## src/rtl/sdram_pkg.sv

```systemverilog
// Shared SDRAM controller definitions: command codes, arbiter and read-engine states, fixed addresses.
package sdram_pkg;

  // {cs_n, ras_n, cas_n, we_n}
  localparam logic [3:0] CMD_NOP   = 4'b0111;
  localparam logic [3:0] CMD_ACT   = 4'b0011;
  localparam logic [3:0] CMD_READ  = 4'b0101;
  localparam logic [3:0] CMD_WRITE = 4'b0100;
  localparam logic [3:0] CMD_PRE   = 4'b0010;
  localparam logic [3:0] CMD_AREF  = 4'b0001;
  localparam logic [3:0] CMD_MRS   = 4'b0000;

  localparam logic [1:0]  BANK_ADDR      = 2'b00;
  localparam logic [11:0] ADDR_ALL_BANKS = 12'h400;

  typedef enum logic [2:0] {
    ARB_IDLE,
    ARB_ARBIT,
    ARB_AREF,
    ARB_WRITE,
    ARB_READ
  } arb_state_t;

  typedef enum logic [2:0] {
    S_IDLE,
    S_REQ,
    S_ACT,
    S_READ,
    S_PRE
  } rd_state_t;

endpackage

```

## src/rtl/sdram_rd_capture.sv

```systemverilog
// Aligns returned SDRAM read data: each READ opens a 4-beat window delayed by CAS_LAT+1 cycles.
// Runs independently of the command FSM so the tail of the last burst is still captured after PRE.
module sdram_rd_capture #(
  parameter int CAS_LAT = 3
) (
  input  logic        clk,
  input  logic        rst_n,
  input  logic        rd_issue,
  input  logic [15:0] sdram_dq,
  output logic [15:0] rd_data,
  output logic        rd_data_vld
);

  logic [1:0]       stretch;
  logic [CAS_LAT:0] vpipe;
  logic             beat;

  // High for the 4 cycles starting at the READ, one per burst word.
  assign beat = rd_issue | (stretch != 2'd0);

  always_ff @(posedge clk or negedge rst_n) begin
    if (!rst_n) begin
      stretch <= 2'd0;
      vpipe   <= '0;
      rd_data <= 16'd0;
    end else begin
      if (rd_issue)
        stretch <= 2'd3;
      else if (stretch != 2'd0)
        stretch <= stretch - 2'd1;
      vpipe   <= {vpipe[CAS_LAT-1:0], beat};
      rd_data <= sdram_dq;
    end
  end

  assign rd_data_vld = vpipe[CAS_LAT];

endmodule

```

## src/rtl/sdram_read.sv

```systemverilog
// SDRAM read-burst engine: requests the bus, opens a row, issues 4-word bursts,
// yields to refresh at burst boundaries and resumes at the next unread column.
module sdram_read
  import sdram_pkg::*;
#(
  parameter int ROW_NUM = 2,
  parameter int COL_NUM = 512,
  parameter int CAS_LAT = 3
) (
  input  logic        clk,
  input  logic        rst_n,
  input  logic        rd_en,
  output logic        rd_req,
  output logic        flag_rd_end,
  input  logic        ref_req,
  input  logic        rd_trig,
  output logic [3:0]  rd_cmd,
  output logic [11:0] rd_addr,
  output logic [1:0]  bank_addr,
  input  logic [15:0] sdram_dq,
  output logic [15:0] rd_data,
  output logic        rd_data_vld
);

  localparam int RW = (ROW_NUM > 1) ? $clog2(ROW_NUM) : 1;
  localparam logic [9:0]    COL_END  = 10'(COL_NUM);
  localparam logic [9:0]    LAST_COL = 10'(COL_NUM - 4);
  localparam logic [RW-1:0] LAST_ROW = RW'(ROW_NUM - 1);

  rd_state_t     state, state_nxt;
  logic [1:0]    cnt;
  logic          busy;
  logic          ref_pend;
  logic [9:0]    col_cnt;
  logic [RW-1:0] row_cnt;
  logic          rd_issue;
  logic          row_done;
  logic          all_done;

  assign row_done = (col_cnt == COL_END);
  assign all_done = row_done && (row_cnt == LAST_ROW);

  always_ff @(posedge clk or negedge rst_n) begin
    if (!rst_n)
      state <= S_IDLE;
    else
      state <= state_nxt;
  end

  always_comb begin
    state_nxt   = state;
    rd_cmd      = CMD_NOP;
    rd_addr     = 12'd0;
    rd_req      = 1'b0;
    flag_rd_end = 1'b0;
    rd_issue    = 1'b0;
    case (state)
      S_IDLE: begin
        if (rd_trig && !busy)
          state_nxt = S_REQ;
      end
      S_REQ: begin
        rd_req = 1'b1;
        if (rd_en)
          state_nxt = S_ACT;
      end
      S_ACT: begin
        if (cnt == 2'd0) begin
          rd_cmd  = CMD_ACT;
          rd_addr = 12'(row_cnt);
        end
        if (cnt == 2'd2)
          state_nxt = S_READ;
      end
      S_READ: begin
        if (cnt == 2'd0) begin
          rd_cmd   = CMD_READ;
          rd_addr  = {3'b000, col_cnt[8:0]};
          rd_issue = 1'b1;
        end
        // Refresh is only honoured on a burst boundary.
        if (cnt == 2'd3 && (col_cnt == LAST_COL || ref_pend))
          state_nxt = S_PRE;
      end
      S_PRE: begin
        if (cnt == 2'd0) begin
          rd_cmd  = CMD_PRE;
          rd_addr = ADDR_ALL_BANKS;
        end
        if (cnt == 2'd2) begin
          flag_rd_end = 1'b1;
          state_nxt   = all_done ? S_IDLE : S_REQ;
        end
      end
      default: state_nxt = S_IDLE;
    endcase
  end

  always_ff @(posedge clk or negedge rst_n) begin
    if (!rst_n) begin
      cnt      <= 2'd0;
      busy     <= 1'b0;
      ref_pend <= 1'b0;
      col_cnt  <= 10'd0;
      row_cnt  <= '0;
    end else begin
      if (state_nxt != state || state == S_IDLE || state == S_REQ)
        cnt <= 2'd0;
      else
        cnt <= cnt + 2'd1;

      if (state == S_IDLE && rd_trig)
        busy <= 1'b1;
      else if (state == S_PRE && cnt == 2'd2 && all_done)
        busy <= 1'b0;

      if (ref_req)
        ref_pend <= 1'b1;
      else if ((state == S_PRE && cnt == 2'd0) || (state == S_REQ && rd_en))
        ref_pend <= 1'b0;

      if (state == S_READ && cnt == 2'd3)
        col_cnt <= col_cnt + 10'd4;
      else if (state == S_PRE && cnt == 2'd2 && row_done) begin
        col_cnt <= 10'd0;
        row_cnt <= all_done ? '0 : row_cnt + RW'(1);
      end
    end
  end

  assign bank_addr = BANK_ADDR;

  sdram_rd_capture #(
    .CAS_LAT (CAS_LAT)
  ) u_capture (
    .clk         (clk),
    .rst_n       (rst_n),
    .rd_issue    (rd_issue),
    .sdram_dq    (sdram_dq),
    .rd_data     (rd_data),
    .rd_data_vld (rd_data_vld)
  );

endmodule
```

## config.mk

```make
export PLATFORM = asap7
export DESIGN_NAME = sdram_read
export DESIGN_NICKNAME = d
export VERILOG_FILES = /design/src/rtl/sdram_pkg.sv /design/src/rtl/sdram_rd_capture.sv /design/src/rtl/sdram_read.sv
export SDC_FILE = /design/constraint.sdc
export NUM_CORES = 1
export LEC_CHECK = 0
export BUFFER_PORTS_ARGS = -buffer_cell BUFx4_ASAP7_75t_R
export CAP_MARGIN = 20
export CORE_MARGIN = 2.5
export CORE_UTILIZATION = 56
export CORNER = TC
export DETAILED_ROUTE_END_ITERATION = 12
export PLACE_DENSITY = 0.86
export RECOVER_POWER = 50
export SYNTH_ARGS = -nofsm -noshare
export SYNTH_HDL_FRONTEND = slang
export SYNTH_HIERARCHICAL = 1
export SYNTH_MINIMUM_KEEP_SIZE = 0
export SYNTH_SLANG_ARGS = --single-unit
```

## constraint.sdc

```tcl
# times in ps, capacitances in fF
create_clock -name clk -period 610 [get_ports clk]
set_input_delay 122 -clock clk [delete_from_list [all_inputs] [get_ports clk]]
set_output_delay 122 -clock clk [all_outputs]
set_load 5 [all_outputs]
```

==> flow_metrics.tcl <==
set metrics [dict create \
    outcome "finished clean" \
    routabilityCongestion 0.521 \
    criticalPathCategory "register to output pin" \
    die_y_um 11.7 \
    start_util_pct 58.9 \
    wirelength_um 539 \
    ys_top_cells_by_area "DFFASRHQNx1 (57%), INVx1 (6.2%), NOR2x1 (3.5%)" \
    fin_ws_ps 184 \
    drive_above_1_share_pct 30.6 \
    die_w_um 11.7 \
    tns_ps 0 \
    synth_seq_area_share_pct 56.8 \
    clk_latency_ps 53 \
    fmax_ghz 2.35 \
    cts-root-buf "BUFx2" \
    rsz0062_at_grt "no" \
    cts_tree "built" \
    core-area_um2 43.0 \
    cts_made_buffers 5 \
    first_iter_violations 59 \
    syn-mean-instance-area_um2 0.148 \
    cts.sinks 38 \
    worstPathArrival_ps 304 \
    finalCritPeriodShare_pct 69.8 \
    grt_overflow 0 \
    leakagePower_nw 23.9 \
    finalCriticalPeriod_ps 426 \
    fin_skew_ps 5.75 \
    ys_ff_latch 38 \
    grt_pass1_vias 1546 \
    dpl.hpwl_um 432 \
    hold_viol 0 \
    syn_to_final_growth_pct 30.7 \
    dp_worst_setup_slack_ps 252 \
    synth_area_leader_cell "DFFASRHQNx1" \
    path_clk_slew_ps 36 \
    slew_viol_final 0 \
    start_kind "register" \
    port_buffers 51 \
    clk_path_buf_depth 2 \
    setup_viol 0 \
    slew_headroom_pct 48.1 \
    hold_class "register to register" \
    die_area_um2 137 \
    end_kind "output pin" \
    final_common_cell "BUFx4" \
    layout.nets 275 \
    final_cell_mix "BUFx4 (50), DFFASRHQNx1 (38), TIEHIx1 (38), INVx1 (36), NOR2x1 (10)" \
    cts_resized 0 \
    ys_warn_count 33 \
    finish.utilization_pct 76.9 \
    vias_per_cell 5.61 \
    worst_slew_pin_slew_ps 166 \
    holdBufCountCts 0 \
    routedWlPerCell_um 1.78 \
    crit_fanout 10 \
    fin_cells 303 \
    synthCells 171 \
    io_pins 58 \
    peakVddDrop_v 0.00166 \
    yosysUniqueCellTypes 29 \
    std_cell_rows 24 \
    netlist_area_um2 25.3 \
    cap_viol_max_count 0 \
    hold_slack_ps 42.7 \
    vias 1701 \
    required_ps 488 \
    drc 0 \
    drt_pass1_iterations 3 \
    synth_top_cell_area_share_pct 56.8 \
    place_inst 295 \
    p_per_area_nw_per_um2 5470 \
    detail-route-antenna-nets 0 \
    grt_pass1_wl_um 812 \
    n_antenna_cell 0 \
    grtUsageTotal_pct 4.75 \
    cts_htree_levels 2 \
    grt_max_degree 39 \
    postCtsSetupRepairBufs 0 \
]
==> per-stage QoR <==
stage | total power (W) | instance area [um2]
final | 0.000181 | 33.1
after global routing | 0.000188 | 33.1
after CTS | 0.000182 | 33.1
after detailed placement | 0.000137 | 32.3
after global placement | 0.000137 | 32.3
after floorplan | 0.000129 | 27.1
==> layout make-up <==
class                      instances  area [um2]
sequential                        38        14.4
fill                             217        9.93
multi-input combinational         76        7.68
timing repair buffer              51        5.18
tie                               44        1.92
inverter                          38        1.69
tap                               48        1.40
clock buffer                       7       0.744
clock inverter                     1      0.0875
==> worst max-delay path, stage by stage (launching register included) <==
cell	delay [ps]
DFFASRHQNx1	93
INVx1	26
OR3x1	38
OR2x2	42
NOR2x1	16
BUFx4	32
==> final timing paths <==
check,from,to,slack (ps),depth (start not counted)
setup reg to reg,cnt[0],col_cnt[7],311,4
max in group asynchronous,rst_n,col_cnt[5],480,1
hold reg to reg,u_capture/vpipe[1],u_capture/vpipe[2],43,1
hold / removal,u_capture/vpipe[1],u_capture/vpipe[2],43,1
setup / recovery,state[2],rd_addr[8],184,5
min in group asynchronous,rst_n,u_capture/rd_data[2],93,1
==> flip-flops by register name, indices dropped and copies added (netlist names) <==
name / flops
ref_pend: 1
cnt: 2
state: 3
row_cnt: 1
u_capture/stretch: 2
u_capture/rd_data: 16
busy: 1
col_cnt: 8
u_capture/vpipe: 4
==> routing by layer <==
| layer | track usage (%) | vias up | routed length [um] |
|---|---|---|---|
| M3 | 7.66 | 126 | 216 |
| M4 | 3.01 | 26 | 74 |
| M2 | 10.6 | 900 | 210 |
| M6 | 0 | 0 | 0 |
| M7 | 0 | - | 0 |
| M5 | 2.36 | 0 | 37 |
| M1 | - | 649 | - |
==> kinds of logic (layout without fill, tap and decap cells) <==
logic type | Yosys count | in the layout | synth area share [%]
compound gates | 21 | 21 | 8.86
xor+xnor | 5 | 5 | 3.16
buf+inv | 54 | 97 | 12.3
flops | 38 | 38 | 56.8
other cells | 3 | 44 | 0.518
simple gates | 50 | 50 | 18.3
==> report_power, final <==
part / leakage [nW] / internal [W] / total, W / switching (W)
Sequential: 6.23 / 0.0000646 / 0.0000775 / 0.0000129
Clock: 0.989 / 0.0000215 / 0.0000457 / 0.0000242
Combinational: 16.7 / 0.0000259 / 0.0000578 / 0.0000320
==> synth_stat cells <==
| cell type | instances |
|---|---|
| BUFx6f | 2 |
| INVx2 | 2 |
| OAI21x1 | 5 |
| OA211x2 | 1 |
| AO32x1 | 3 |
| AOI21x1 | 2 |
| OR4x1 | 2 |
| AO21x1 | 7 |
| TIEHIx1 | 2 |
| NOR2x1 | 10 |
| AND2x2 | 7 |
| OR5x1 | 4 |
| DFFASRHQNx1 | 38 |
| OR2x2 | 2 |
| OR3x1 | 9 |
| XNOR2x2 | 2 |
| TIELOx1 | 1 |
| OA21x2 | 1 |
| OAI22x1 | 1 |
| AND3x1 | 4 |
| AO21x2 | 1 |
| BUFx3 | 2 |
| NAND2x1 | 6 |
| XOR2x2 | 3 |
| AND4x1 | 4 |
| BUFx4f | 2 |
| AND5x1 | 2 |
| BUFx2 | 10 |
| INVx1 | 36 |
Note: power is estimated with default switching activity, not from simulation.
